[src/rtl/mesh_cfg_ctrl.sv]
// mesh_cfg_ctrl: register-mapped run controller for an 8-PE mesh.
// Holds the per-run configuration and sequences each run as flush, run and done.
// The run ends when every enabled PE has reported, or when the cycle limit expires.
module mesh_cfg_ctrl #(
  parameter int FLUSH_CYCLES = 2
) (
  input  logic         clk,
  input  logic         rst,
  input  logic         cfg_wr_en,
  input  logic [3:0]   cfg_addr,
  input  logic [31:0]  cfg_wdata,
  output logic         cfg_wr_err,
  output logic [7:0]   pe_enable,
  output logic [7:0]   pe_dbg_mode_wire,
  output logic [23:0]  pe_send_num_wire,
  output logic [23:0]  pe_receive_num_wire,
  output logic [31:0]  pe_rate_wire,
  output logic [191:0] pe_dst_seq_wire,
  output logic [31:0]  pe_mode_wire,
  output logic [7:0]   pe_flush_wire,
  input  logic [7:0]   pe_task_send_finish_flag,
  input  logic [7:0]   pe_task_receive_finish_flag,
  output logic         busy,
  output logic         done,
  output logic         timeout,
  output logic [31:0]  run_cycles
);

  typedef enum logic [1:0] {IDLE, FLUSH, RUN, DONE} state_t;

  localparam logic [3:0] FLUSH_LAST = 4'(FLUSH_CYCLES - 1);

  state_t        state_q, state_d;
  logic [3:0]    flush_cnt_q, flush_cnt_d;
  logic [31:0]   run_cycles_q, run_cycles_d;
  logic          done_q, done_d;
  logic          timeout_q, timeout_d;
  logic          err_q, err_d;

  logic [7:0]    mask_q;
  logic [7:0]    dbg_q;
  logic [23:0]   send_num_q;
  logic [23:0]   recv_num_q;
  logic [31:0]   rate_q;
  logic [31:0]   mode_q;
  logic [191:0]  dst_seq_q;
  logic [31:0]   limit_q;

  logic          cfg_write;
  logic          cmd_start;
  logic          cmd_abort;
  logic          idle_like;
  logic          complete;
  logic          timeout_hit;

  assign cfg_write   = cfg_wr_en && (cfg_addr <= 4'd12);
  assign cmd_start   = cfg_wr_en && (cfg_addr == 4'd13) && cfg_wdata[0];
  assign cmd_abort   = cfg_wr_en && (cfg_addr == 4'd13) && cfg_wdata[1];
  assign idle_like   = (state_q == IDLE) || (state_q == DONE);
  assign complete    = ((pe_task_send_finish_flag & pe_task_receive_finish_flag & mask_q) == mask_q);
  assign timeout_hit = (limit_q != 32'd0) && (run_cycles_q == limit_q - 32'd1);

  // Configuration registers; writes only land while no run is in progress.
  always_ff @(posedge clk or posedge rst) begin
    if (rst) begin
      mask_q     <= '0;
      dbg_q      <= '0;
      send_num_q <= '0;
      recv_num_q <= '0;
      rate_q     <= '0;
      mode_q     <= '0;
      dst_seq_q  <= '0;
      limit_q    <= '0;
    end else if (cfg_write && idle_like) begin
      case (cfg_addr)
        4'd0:    mask_q                <= cfg_wdata[7:0];
        4'd1:    dbg_q                 <= cfg_wdata[7:0];
        4'd2:    send_num_q            <= cfg_wdata[23:0];
        4'd3:    recv_num_q            <= cfg_wdata[23:0];
        4'd4:    rate_q                <= cfg_wdata;
        4'd5:    mode_q                <= cfg_wdata;
        4'd6:    dst_seq_q[31:0]       <= cfg_wdata;
        4'd7:    dst_seq_q[63:32]      <= cfg_wdata;
        4'd8:    dst_seq_q[95:64]      <= cfg_wdata;
        4'd9:    dst_seq_q[127:96]     <= cfg_wdata;
        4'd10:   dst_seq_q[159:128]    <= cfg_wdata;
        4'd11:   dst_seq_q[191:160]    <= cfg_wdata;
        4'd12:   limit_q               <= cfg_wdata;
        default: ;
      endcase
    end
  end

  // State register and run status; reset clears everything immediately.
  always_ff @(posedge clk or posedge rst) begin
    if (rst) begin
      state_q      <= IDLE;
      flush_cnt_q  <= '0;
      run_cycles_q <= '0;
      done_q       <= 1'b0;
      timeout_q    <= 1'b0;
      err_q        <= 1'b0;
    end else begin
      state_q      <= state_d;
      flush_cnt_q  <= flush_cnt_d;
      run_cycles_q <= run_cycles_d;
      done_q       <= done_d;
      timeout_q    <= timeout_d;
      err_q        <= err_d;
    end
  end

  // Next-state logic; abort overrides everything, completion beats timeout.
  always_comb begin
    state_d      = state_q;
    flush_cnt_d  = flush_cnt_q;
    run_cycles_d = run_cycles_q;
    done_d       = done_q;
    timeout_d    = timeout_q;
    err_d        = (cfg_write && !idle_like) ||
                   (cmd_start && !cmd_abort && (!idle_like || (mask_q == 8'd0)));

    if (cmd_abort) begin
      state_d      = IDLE;
      flush_cnt_d  = '0;
      run_cycles_d = '0;
      done_d       = 1'b0;
      timeout_d    = 1'b0;
    end else begin
      case (state_q)
        IDLE, DONE: begin
          if (cmd_start && (mask_q != 8'd0)) begin
            state_d      = FLUSH;
            flush_cnt_d  = '0;
            run_cycles_d = '0;
            done_d       = 1'b0;
            timeout_d    = 1'b0;
          end
        end
        FLUSH: begin
          if (flush_cnt_q == FLUSH_LAST) begin
            state_d     = RUN;
            flush_cnt_d = '0;
          end else begin
            flush_cnt_d = flush_cnt_q + 4'd1;
          end
        end
        RUN: begin
          if (run_cycles_q != 32'hFFFF_FFFF) begin
            run_cycles_d = run_cycles_q + 32'd1;
          end
          if (complete) begin
            state_d   = DONE;
            done_d    = 1'b1;
            timeout_d = 1'b0;
          end else if (timeout_hit) begin
            state_d   = DONE;
            done_d    = 1'b1;
            timeout_d = 1'b1;
          end
        end
        default: state_d = IDLE;
      endcase
    end
  end

  assign cfg_wr_err          = err_q;
  assign busy                = (state_q == FLUSH) || (state_q == RUN);
  assign done                = done_q;
  assign timeout             = timeout_q;
  assign run_cycles          = run_cycles_q;
  assign pe_enable           = (state_q == RUN) ? mask_q : 8'd0;
  assign pe_flush_wire       = (state_q == FLUSH) ? 8'hFF : 8'd0;
  assign pe_dbg_mode_wire    = dbg_q;
  assign pe_send_num_wire    = send_num_q;
  assign pe_receive_num_wire = recv_num_q;
  assign pe_rate_wire        = rate_q;
  assign pe_mode_wire        = mode_q;
  assign pe_dst_seq_wire     = dst_seq_q;

endmodule

[config.mk]
export PLATFORM = ihp-sg13g2
export DESIGN_NAME = mesh_cfg_ctrl
export DESIGN_NICKNAME = d
export VERILOG_FILES = /design/src/rtl/mesh_cfg_ctrl.sv
export SDC_FILE = /design/constraint.sdc
export NUM_CORES = 1
export LEC_CHECK = 0
export BUFFER_PORTS_ARGS = -buffer_cell sg13g2_buf_2
export CORE_MARGIN = 18
export CORE_UTILIZATION = 55
export DETAILED_ROUTE_END_ITERATION = 10
export PLACE_DENSITY = 0.86
export SYNTH_ARGS = -nofsm -noshare
export SYNTH_HDL_FRONTEND = slang
export SYNTH_SLANG_ARGS = --single-unit
[constraint.sdc]
create_clock -name clk -period 17.9 [get_ports clk]
set_input_delay 0.895 -clock clk [delete_from_list [all_inputs] [get_ports clk]]
set_output_delay 0.895 -clock clk [all_outputs]
set_load 0.1 [all_outputs]
# After elaboration in Yosys (flattened, before gate mapping)
# Index checks and enable logic that the tools add are counted.
# Widths: inputs -> output; s select.
# word_totals
reg_bits	393
wordCells	114
in_bits	55
# op_classes
reduce_logical	41
muxes	24
n_addsub	3
bitwise	2
n_eq_ne	24
order_cmp	1
# ops
operator	n
$mux 32	3
$pmux 32 s2	1
$add 32x1->32 const B	1
$eq 32x32->1	1
$ne 32x32->1 const B	1
$reduce_bool 32->1	1
$sub 32x1->32 const B	1
$reduce_and 2->1	14
$eq 4x4->1 const B	6
$and 8x8->8	2
$eq 4x3->1 const B	4
$mux 8	2
$mux 4	3
$logic_and 1x1->1	10
$mux 2	5
$ne 3x3->1 const B	3
$reduce_and 3->1	3
$eq 4x1->1 const B	2
$eq 4x2->1 const B	2
$eq 8x8->1	1
$logic_not 8->1	1
$pmux 4 s2	1
$reduce_bool 8->1	1
$mux 1	6
13 further kinds	20

# Logic depth before layout (Yosys ltp)
# Gate-level depths: netlist (run 1).
# logic_depth
ltp_word	7
depth_mapped	13
ltp_nobuf	10

# Worst setup path before layout (run 1)
# Ideal clock, no wire load.
# synth_path
kind	input-to-reg
start	input port cfg_addr[0]
end	register run_cycles_q[2], in the netlist run_cycles[2]
arrival_ps	2126
required_time_ps	17760
path_buffers	4
stages	12
slack_ps	15633
setup_time_ps	140
path_cell_list	buf_4 > nor2b_1 > nand4_1 > buf_2 > and2_1 > buf_2 > or2_1 > buf_2 > a21oi_2 > inv_1 > o21ai_1 > o21ai_1
# synth_between
elab_chain_len	6
elab_cells_between_ends	10
cone_classes	eq/ne (3); mux (1); reduce/logical (6)
# synth_lines
item	line_no	source
start: declaration	10	input logic [3:0] cfg_addr,
$eq 4x4->1 (*)	57, 58	
$logic_and 1x1->1 (*)	57, 58	
$logic_and 1x1->1	57	assign cmd_start = cfg_wr_en && (cfg_addr == 4'd13) && cfg_wdata[0];
$logic_and 1x1->1	132	if (cmd_start && (mask_q != 8'd0)) begin
$ne 3x3->1 (no source line)	--	
$reduce_and 3->1 (no source line)	--	
end signal: assignment	106	run_cycles_q <= run_cycles_d;
end: declaration	35	logic [31:0] run_cycles_q, run_cycles_d;
# Every way passes the cells marked *; elsewhere a longest branch is shown, timed or not.
# A chain may end at the register's enable or synchronous reset.

==> results.toml, run 1 <==
[outcome]
status = "finished clean"

[finish]
syn_to_final_growth_pct = 21.1
fin_area_um2 = 37900
drive_gt1_share_pct = 26.8
diodes = 0
nFillCells = 2317
fin_nets = 1893

[cts]
post_cts.repair.setup_buffers = 0
cts_tree = "done"
postCtsHoldBufs = 0
root_buffer = "buf_8"
cts_buffers = 59
clock-sinks = 393
path_clk_slew_ns = 0.03
cts_resized = 0
clkLatencyLatePin_ns = 0.33
cts_max_path_buffers = 3
ctsHtreeMaxLevel = 3

[synth]
ys_ff_latch = 393
synth_cell_types = 34
yosys_warnings = 1
syn_area_um2 = 31300
seq_area_frac_synth_pct = 61.5
synthesis.nets = 1387
synth_flop_cell = "dfrbpq_1"
synth.avg_cell_area_um2 = 23.5
syn_inst = 1332

[route]
wire_per_inst_um = 39.5
dr.pass1.iters = 5
wl_um = 72800
drt_iter0_drc = 852
num_vias = 12361
via_per_inst = 6.70
drc = 0
ant_nets = 0

[sta]
period_share_pct = 16.1
finalSetupViolCount = 0
fin_skew_ns = 0.00865
slew_violations = 0
slew_headroom_pct = 63.1
period_minus_slack_ns = 2.89
hold_viol = 0
setup_tns_ns = 0
drv_fanout = 0
fmax_mhz = 346
rsz0062_at_grt = "false"
worstMarginPinSlew_ns = 0.925

[place]
placed_area_um2 = 35100
numPortBuffers = 418
hpwl_um = 56500
gp_congestion = 0.613

[worst_setup_path]
cp-end-kind = "asynchronous set/reset pin"
cp.required_ns = 18.06
cpPeakStageDelay_ns = 0.26
worstPathArrival_ns = 3.04
critPathSlowestCell = "buf_1"
path_common_cell = "buf_1"
worstSetupPathType = "in2async"
start_kind = "input pin"
worstPathMaxFanout = 8
cp_cell_sequence = "buf_2 -> inv_1 -> buf_1 -> buf_1 -> buf_1 -> buf_1 -> buf_1 -> buf_1 -> buf_1 -> buf_1"

[worst_hold_path]
hp-class = "reg2reg"

[floorplan]
start_util_pct = 56.1
die_w_um = 275
dieArea_um2 = 75400
coreArea_um2 = 55800
chipHeight_um = 275
tapCellCount = 0
ios = 419
rows = 62

[power_and_ir_drop]
power.density_nw_per_um2 = 117
ir_drop_mv = 4.40
power_uw = 4450
p_leak_uw = 1.45

[global_route]
overflow = 0
antenna_found_initial = 0
grt_pass1_vias = 12914
grt_pass1_wl_um = 106000
gr-usage-all-layers_pct = 12.2
grt_max_degree = 9

[run]
maxCapViolations = 0
-- power by group --
| part | switching, uW | internal [uW] |
|---|---|---|
| clock network | 255 | 496 |
| logic | 1420 | 403 |
| registers | 180 | 1690 |
-- final timing paths --
path | startpoint | cells after the start | end | slack (ns)
worst max-delay path | rst | 10 | pe_dst_seq_wire[27] | 15.01
worst min-delay path | timeout | 2 | timeout | 0.30
worst max register to register | state_q[1] | 10 | pe_dst_seq_wire[17] | 15.33
worst min register to register | timeout | 2 | timeout | 0.30
max in group clk | cfg_addr[0] | 9 | run_cycles[21] | 15.30
min in group asynchronous | rst | 2 | pe_dst_seq_wire[159] | 0.91
-- Yosys cell counts, drive strengths merged (9+ instances only) --
library cell | number | share of area, %
dfrbpq | 393 | 62
mux2 | 359 | 21
buf | 133 | 3.7
nand2 | 56 | 1.3
o21ai | 46 | 1.3
nand3 | 37 | 1.1
inv | 32 | 0.56
nor2 | 31 | 0.72
nor3 | 27 | 0.81
nor4 | 25 | 1.1
and2 | 21 | 0.61
nand4 | 21 | 0.73
a22oi | 19 | 0.66
a21oi | 18 | 0.54
nor2b | 16 | 0.46
xnor2 | 13 | 0.60
xor2 | 12 | 0.56
a21o | 11 | 0.45
and4 | 10 | 0.46
or3 | 10 | 0.41
nand2b | 9 | 0.26
-- through the flow --
step	instances	utilization (%)	worst slack [ns]	hold WS, ns
2_1_floorplan	1332	-	10.19	0.285
3_3_place_gp	1777	62.9	14.79	0.281
3_5_place_dp	1777	62.9	14.68	0.293
4_1_cts	1844	67.9	15.03	0.301
5_1_grt	1844	67.9	14.84	0.324
6_report	1844	67.9	15.01	0.297
-- routing by layer --
metal	track usage, %	wire (um)	vias to the layer above
Metal5	0	7	-
Metal4	0.764	2930	3
Metal3	18.7	31700	326
Metal2	30.5	38200	6021
Metal1	-	-	6011
-- registers in the layout, summed over array words and instances, names as in the netlist --
signal               flops
pe_dst_seq_wire        192
limit_q                 32
pe_mode_wire            32
pe_rate_wire            32
run_cycles              32
pe_receive_num_wire     24
pe_send_num_wire        24
mask_q                   8
pe_dbg_mode_wire         8
flush_cnt_q              4
state_q                  2
cfg_wr_err               1
done                     1
timeout                  1
-- cell usage in the layout, fill, tap and decap left out, drive strengths merged --
master / count
nor2b: 16
and3: 5
and2: 21
a21o: 11
xor2: 12
nand3: 37
o21ai: 46
or4: 7
nand4: 21
a221oi: 7
nand3b: 7
or2: 7
nand2: 56
buf: 644
inv: 33
mux2: 359
nor2: 31
xnor2: 13
or3: 10
a21oi: 18
a22oi: 19
nor4: 25
dfrbpq: 393
and4: 10
nand2b: 9
nor3: 27
-- critical path, delay by kind of cell --
family	cells	cell delay, ns
buffers and inverters	10	2.15
-- cells by family after synthesis --
kind of cell | Yosys count | synth area share (%)
xor+xnor | 25 | 1.16
mux | 359 | 20.8
compound gates | 101 | 3.30
buf+inv | 165 | 4.23
flops | 393 | 61.5
simple gates | 289 | 8.97
-- layout make-up --
cell class	instances	area [um^2]	share of cell area (%)
clock buffer	66	2800	7.38
clock inverter	1	5.44	0.0144
inverter	32	174	0.460
multi-input combinational	774	10700	28.3
sequential	393	19300	50.8
timing repair buffer	578	4950	13.1
Power figures use the tool's default switching activity.
==> run 2: changes to the inputs <==
CORE_UTILIZATION = 54   (was 55)
PLACE_DENSITY = 0.85   (was 0.86)
clock period = 3 ns   (was 17.9 ns; I/O delays follow)
==> run 2 against run 1 <==
Compared with the run above: combinational power increased to 6.0 times the previous value; hold slack lost 0.25 ns; cell count is 1.4% higher; final area rose by 0.89%; sequential power increased to 6.0 times the previous value; critical path depth down 1; critical path type is now reg2reg; largest power group unchanged; highest routed layer is now Metal4.
==> results.toml, run 2 (synthesis results as in run 1) <==
[outcome]
status = "finished clean"

[power_and_ir_drop]
power_uw = 26600
power.density_nw_per_um2 = 695
ir_drop_mv = 10.4
p_leak_uw = 1.53

[finish]
fin_area_um2 = 38200
mostFrequentLayoutCell = "buf_2"
fin_nets = 1918
syn_to_final_growth_pct = 22.2
largest_reg_flops = 192
drive_gt1_share_pct = 26.9
diodes = 0
post-route-util_pct = 66.8
layout_common_cells = "buf_2 (423), dfrbpq_1 (393), mux2_1 (359)"

[global_route]
metal2_usage_pct = 31.0
gr-usage-all-layers_pct = 12.2
metal4_usage_pct = 0.203
busiest_layer = "Metal2"
grt_pass1_wl_um = 107000
grt_pass1_vias = 12970
grt_max_degree = 9
antenna_found_initial = 0
overflow = 0
grt_util_metal3_pct = 19.0

[route]
num_vias = 12524
drc = 0
wl_um = 74100
wire_per_inst_um = 39.7
ant_nets = 0
dr.pass1.iters = 5
via_per_inst = 6.70
drt_iter0_drc = 726

[cts]
ctsHtreeMaxLevel = 3
cts_buffers = 59
root_buffer = "buf_8"
postCtsHoldBufs = 6
post_cts.repair.setup_buffers = 0
cts_max_path_buffers = 3
path_clk_slew_ns = 0.03
cts_resized = 0
cts_tree = "done"
clock-sinks = 393
clkLatencyLatePin_ns = 0.33

[sta]
slew_violations = 0
finalSetupViolCount = 0
worstMarginPinSlew_ns = 0.663
setup_tns_ns = 0
hold_viol = 0
fin_skew_ns = 0.0101
fmax_mhz = 462
rsz0062_at_grt = "false"
drv_fanout = 0
slew_headroom_pct = 73.5
period_minus_slack_ns = 2.17
period_share_pct = 72.2
setup_slack_ns = 0.834

[run]
maxCapViolations = 0

[worst_setup_path]
worstPathArrival_ns = 2.37
cp.required_ns = 3.21
cp_cell_sequence = "nand2b_1 -> inv_1 -> nor2_1 -> inv_1 -> nor2_1 -> nand3_1 -> buf_4 -> buf_1 -> mux2_1"
cpPeakStageDelay_ns = 0.63
critPathSlowestCell = "nand3_1"
start_kind = "flip-flop"
cp-end-kind = "flip-flop"
worstSetupPathType = "reg2reg"
path_buf_inv = 4
cp_top_family = "simple AND/OR/NAND/NOR gates"
worstPathMaxFanout = 8

[floorplan]
die_w_um = 277
ios = 419
rows = 63
chipHeight_um = 277
tapCellCount = 0
coreArea_um2 = 57300
dieArea_um2 = 76600
start_util_pct = 54.6

[place]
gp_congestion = 0.624
hpwl_um = 57100
dpl_worst_slack_ns = 0.855
placed_area_um2 = 35200
numPortBuffers = 418

[worst_hold_path]
hp-class = "in2reg"
run 2: cell types whose count changed in the layout (fill, tap and decap cells not counted), sizes merged:
cell and delta:
buf +11, dlygate4sd3 +14
run 2: path summary, 6_finish.rpt:
| check | startpoint | slack [ns] | cells after the start | end |
|---|---|---|---|---|
| worst max-delay path | state_q[1] | 0.83 | 9 | pe_mode_wire[21] |
| worst min-delay path | cfg_wdata[22] | 0.04 | 2 | pe_receive_num_wire[22] |
| worst max register to register | state_q[1] | 0.83 | 9 | pe_mode_wire[21] |
| worst min register to register | timeout | 0.29 | 2 | timeout |
| max in group asynchronous | rst | 1.95 | 6 | mask_q[7] |
| min in group asynchronous | rst | 0.22 | 3 | pe_dst_seq_wire[165] |
run 2: cell type report:
cell class                 count  area [um^2]
fill                        2418        19000
clock buffer                  66         2800
multi-input combinational    774        10700
timing repair buffer         603         5290
inverter                      32          180
sequential                   393        19300
clock inverter                 1         5.44
run 2: routing by layer:
metal | wire (um) | part of all wire, % | vias to the layer above
Metal1 | - | - | 6052
Metal2 | 39600 | 53 | 6172
Metal3 | 32300 | 44 | 300
Metal4 | 2220 | 3.0 | 0
Metal5 | 0 | 0 | -
run 2: where the power goes:
group	total [uW]	internal [uW]	switching (uW)
combinational	10900	2420	8500
sequential	11200	10100	1080
clock	4480	2960	1520
run 2: through the flow:
| stage | cells | hold WS [ns] |
|---|---|---|
| final | 1869 | 0.0428 |
| after global routing | 1869 | 0.00156 |
| after CTS | 1861 | 0.000924 |
| after detailed placement | 1788 | 0.281 |
| after global placement | 1788 | 0.281 |
| after floorplan | 1332 | 0.258 |
==> run 3: changes to the inputs <==
ABC_AREA = 1   (was unset)
CORE_UTILIZATION = 49   (was 54)
PLACE_DENSITY = 0.82   (was 0.85)
clock period = 1.75 ns   (was 3 ns; I/O delays follow)
==> run 3 against run 2 <==
Compared with the run above: the flow now finishes with violations (negative setup slack); setup slack got worse by 1.8 ns; critical path depth rose by 19; wire length rose by 12%; largest cell class unchanged.
==> results.toml, run 3 <==
[power_and_ir_drop]
power_uw = 47900
power.density_nw_per_um2 = 1200
ir_drop_mv = 42.9
p_leak_uw = 1.64

[route]
wl_um = 83100
ant_nets = 0
drt_iter0_drc = 1186
dr.pass1.iters = 4
drc = 0
via_per_inst = 6.16
num_vias = 15599
wire_per_inst_um = 32.8

[place]
gp_congestion = 0.600
placed_area_um2 = 35700
hpwl_um = 62300
numPortBuffers = 418

[worst_setup_path]
worstPathMaxFanout = 3
cp.required_ns = 1.95
start_kind = "flip-flop"
path_common_cell = "nor2_2"
worstPathArrival_ns = 2.96
cpPeakStageDelay_ns = 0.19
critPathSlowestCell = "dfrbpq_2"
worstSetupPathType = "reg2reg"
cp-end-kind = "flip-flop"

[sta]
fmax_mhz = 363
hold_viol = 0
fin_skew_ns = 0.00982
period_minus_slack_ns = 2.75
finalSetupViolCount = 36
worstMarginPinSlew_ns = 0.415
rsz0062_at_grt = "true"
slew_violations = 0
period_share_pct = 157
setup_slack_ns = -1.00
drv_fanout = 0
slew_headroom_pct = 83.5

[synth]
synth_common_cells = "nand2_1 (468), dfrbpq_1 (393), o21ai_1 (375), buf_1 (115), inv_1 (102)"
synth_top_area_share_pct = 64.2
synthesis.nets = 1757
synthMostInstantiatedCell = "nand2_1"
synth_cell_types = 27
syn_area_um2 = 30000
ys_ff_latch = 393
yosys_warnings = 1
synth.avg_cell_area_um2 = 17.6
synth_flop_cell = "dfrbpq_1"
syn_inst = 1702
yosysTopAreaCell = "dfrbpq_1"
seq_area_frac_synth_pct = 64.2
synthTopCellsByArea = "dfrbpq_1 (64%), o21ai_1 (11%), nand2_1 (11%)"

[cts]
path_clk_slew_ns = 0.03
cts_tree = "done"
root_buffer = "buf_8"
ctsHtreeMaxLevel = 3
cts_buffers = 59
clock-sinks = 393
clkLatencyLatePin_ns = 0.34
cts_max_path_buffers = 3

[run]
maxCapViolations = 0

[floorplan]
chipHeight_um = 283
tapCellCount = 0
dieArea_um2 = 80300
coreArea_um2 = 60600
start_util_pct = 49.4
ios = 419
die_w_um = 283
rows = 65

[finish]
largest_reg_flops = 192
mostFrequentLayoutCell = "buf_2"
nFillCells = 2740
fin_nets = 2580
syn_to_final_growth_pct = 32.7
fin_area_um2 = 39800
diodes = 0
drive_gt1_share_pct = 24.8
post-route-util_pct = 65.6
regArea_um2 = 19300
layout_common_cells = "buf_2 (440), nand2_1 (427), buf_1 (411)"
multi_input_area_um2 = 9570

[global_route]
antenna_found_initial = 0
overflow = 0
grt_pass1_vias = 15052
gr-usage-all-layers_pct = 13.0
grt_max_degree = 9
grt_pass1_wl_um = 120000

[worst_hold_path]
hp-class = "in2reg"

[outcome]
violations = "negative setup slack"
status = "finished, violations left"
-- run 3: cell count changes after synthesis, sizes merged, moves of 19 or more --
| cell | before | now |
|---|---|---|
| nand2 | 56 | 475 |
| and2 | 21 | 1 |
| inv | 32 | 103 |
| nor2 | 31 | 56 |
| o21ai | 46 | 375 |
| nor4 | 25 | 6 |
| xnor2 | 13 | 37 |
| mux2 | 359 | 0 |
-- run 3: final cells by class --
type                    instances  area share [%]
flip-flops and latches        393            48.4
clock buffers                  66            7.03
multi-input cells            1088            24.1
repair buffers                880            19.0
clock inverters                 1          0.0137
inverters                     103            1.46
-- run 3: timing repair --
action                                 in CTS  in global routing
gates cloned                                0                  0
endpoints found under the hold margin       7                  0
hold buffers                                5                  0
pin swaps                                  14                 15
setup buffers                             116                 41
resized for setup                          30                 36
setup endpoints to repair                  40                 39
-- run 3: critical path: cells and delay by family (launching register included) --
| kind | cells | cell delay, ns |
|---|---|---|
| AO/OA/AOI/OAI | 1 | 0.07 |
| buffers and inverters | 3 | 0.24 |
| flip-flops | 1 | 0.19 |
| AND/OR/NAND/NOR | 24 | 2.14 |
-- run 3: power breakdown --
part / total (uW) / switching (uW) / internal [uW]
registers: 19500 / 1790 / 17800
logic: 20700 / 16600 / 4100
clock network: 7680 / 2610 / 5070
total: 47900 / 21000 / 26900
-- run 3: cells by family (layout without fill, tap and decap cells) --
family | after synthesis | after routing | share of synthesized area (%)
AO/OA/AOI/OAI | 420 | 420 | 12.8
flip-flops | 393 | 393 | 64.2
XOR/XNOR | 39 | 39 | 1.89
AND/OR/NAND/NOR | 629 | 629 | 16.2
buffers and inverters | 221 | 1050 | 4.82
-- run 3: path summary, 6_finish.rpt --
check / from / to / slack (ns) / depth (start not counted)
worst max-delay path: run_cycles[2] / run_cycles[30] / -1.00 / 28
worst min-delay path: cfg_wdata[18] / limit_q[18] / 0.04 / 3
worst max register to register: run_cycles[2] / run_cycles[30] / -1.00 / 28
worst min register to register: pe_dst_seq_wire[55] / pe_dst_seq_wire[55] / 0.29 / 2
max in group asynchronous: rst / pe_dst_seq_wire[28] / 1.07 / 5
min in group asynchronous: rst / pe_receive_num_wire[19] / 0.11 / 3
-- run 3: metal layers --
| layer | wire length, um | global-route usage, % |
|---|---|---|
| Metal5 | 1 | 0 |
| Metal4 | 4780 | 0.789 |
| Metal3 | 34100 | 19.2 |
| Metal2 | 44200 | 33.6 |
-- run 3: through the flow --
| step | setup TNS (ns) | instances | hold WS, ns | setup slack (ns) |
|---|---|---|---|---|
| floorplan | -37.40 | 1702 | 0.208 | -1.26 |
| global placement | -20.70 | 2333 | 0.277 | -0.627 |
| detailed placement | -23.95 | 2336 | 0.279 | -0.772 |
| CTS | -22.89 | 2519 | 0.00570 | -0.755 |
| global route | -39.88 | 2531 | 0.000415 | -1.23 |
| finish | -32.11 | 2531 | 0.0447 | -1.00 |
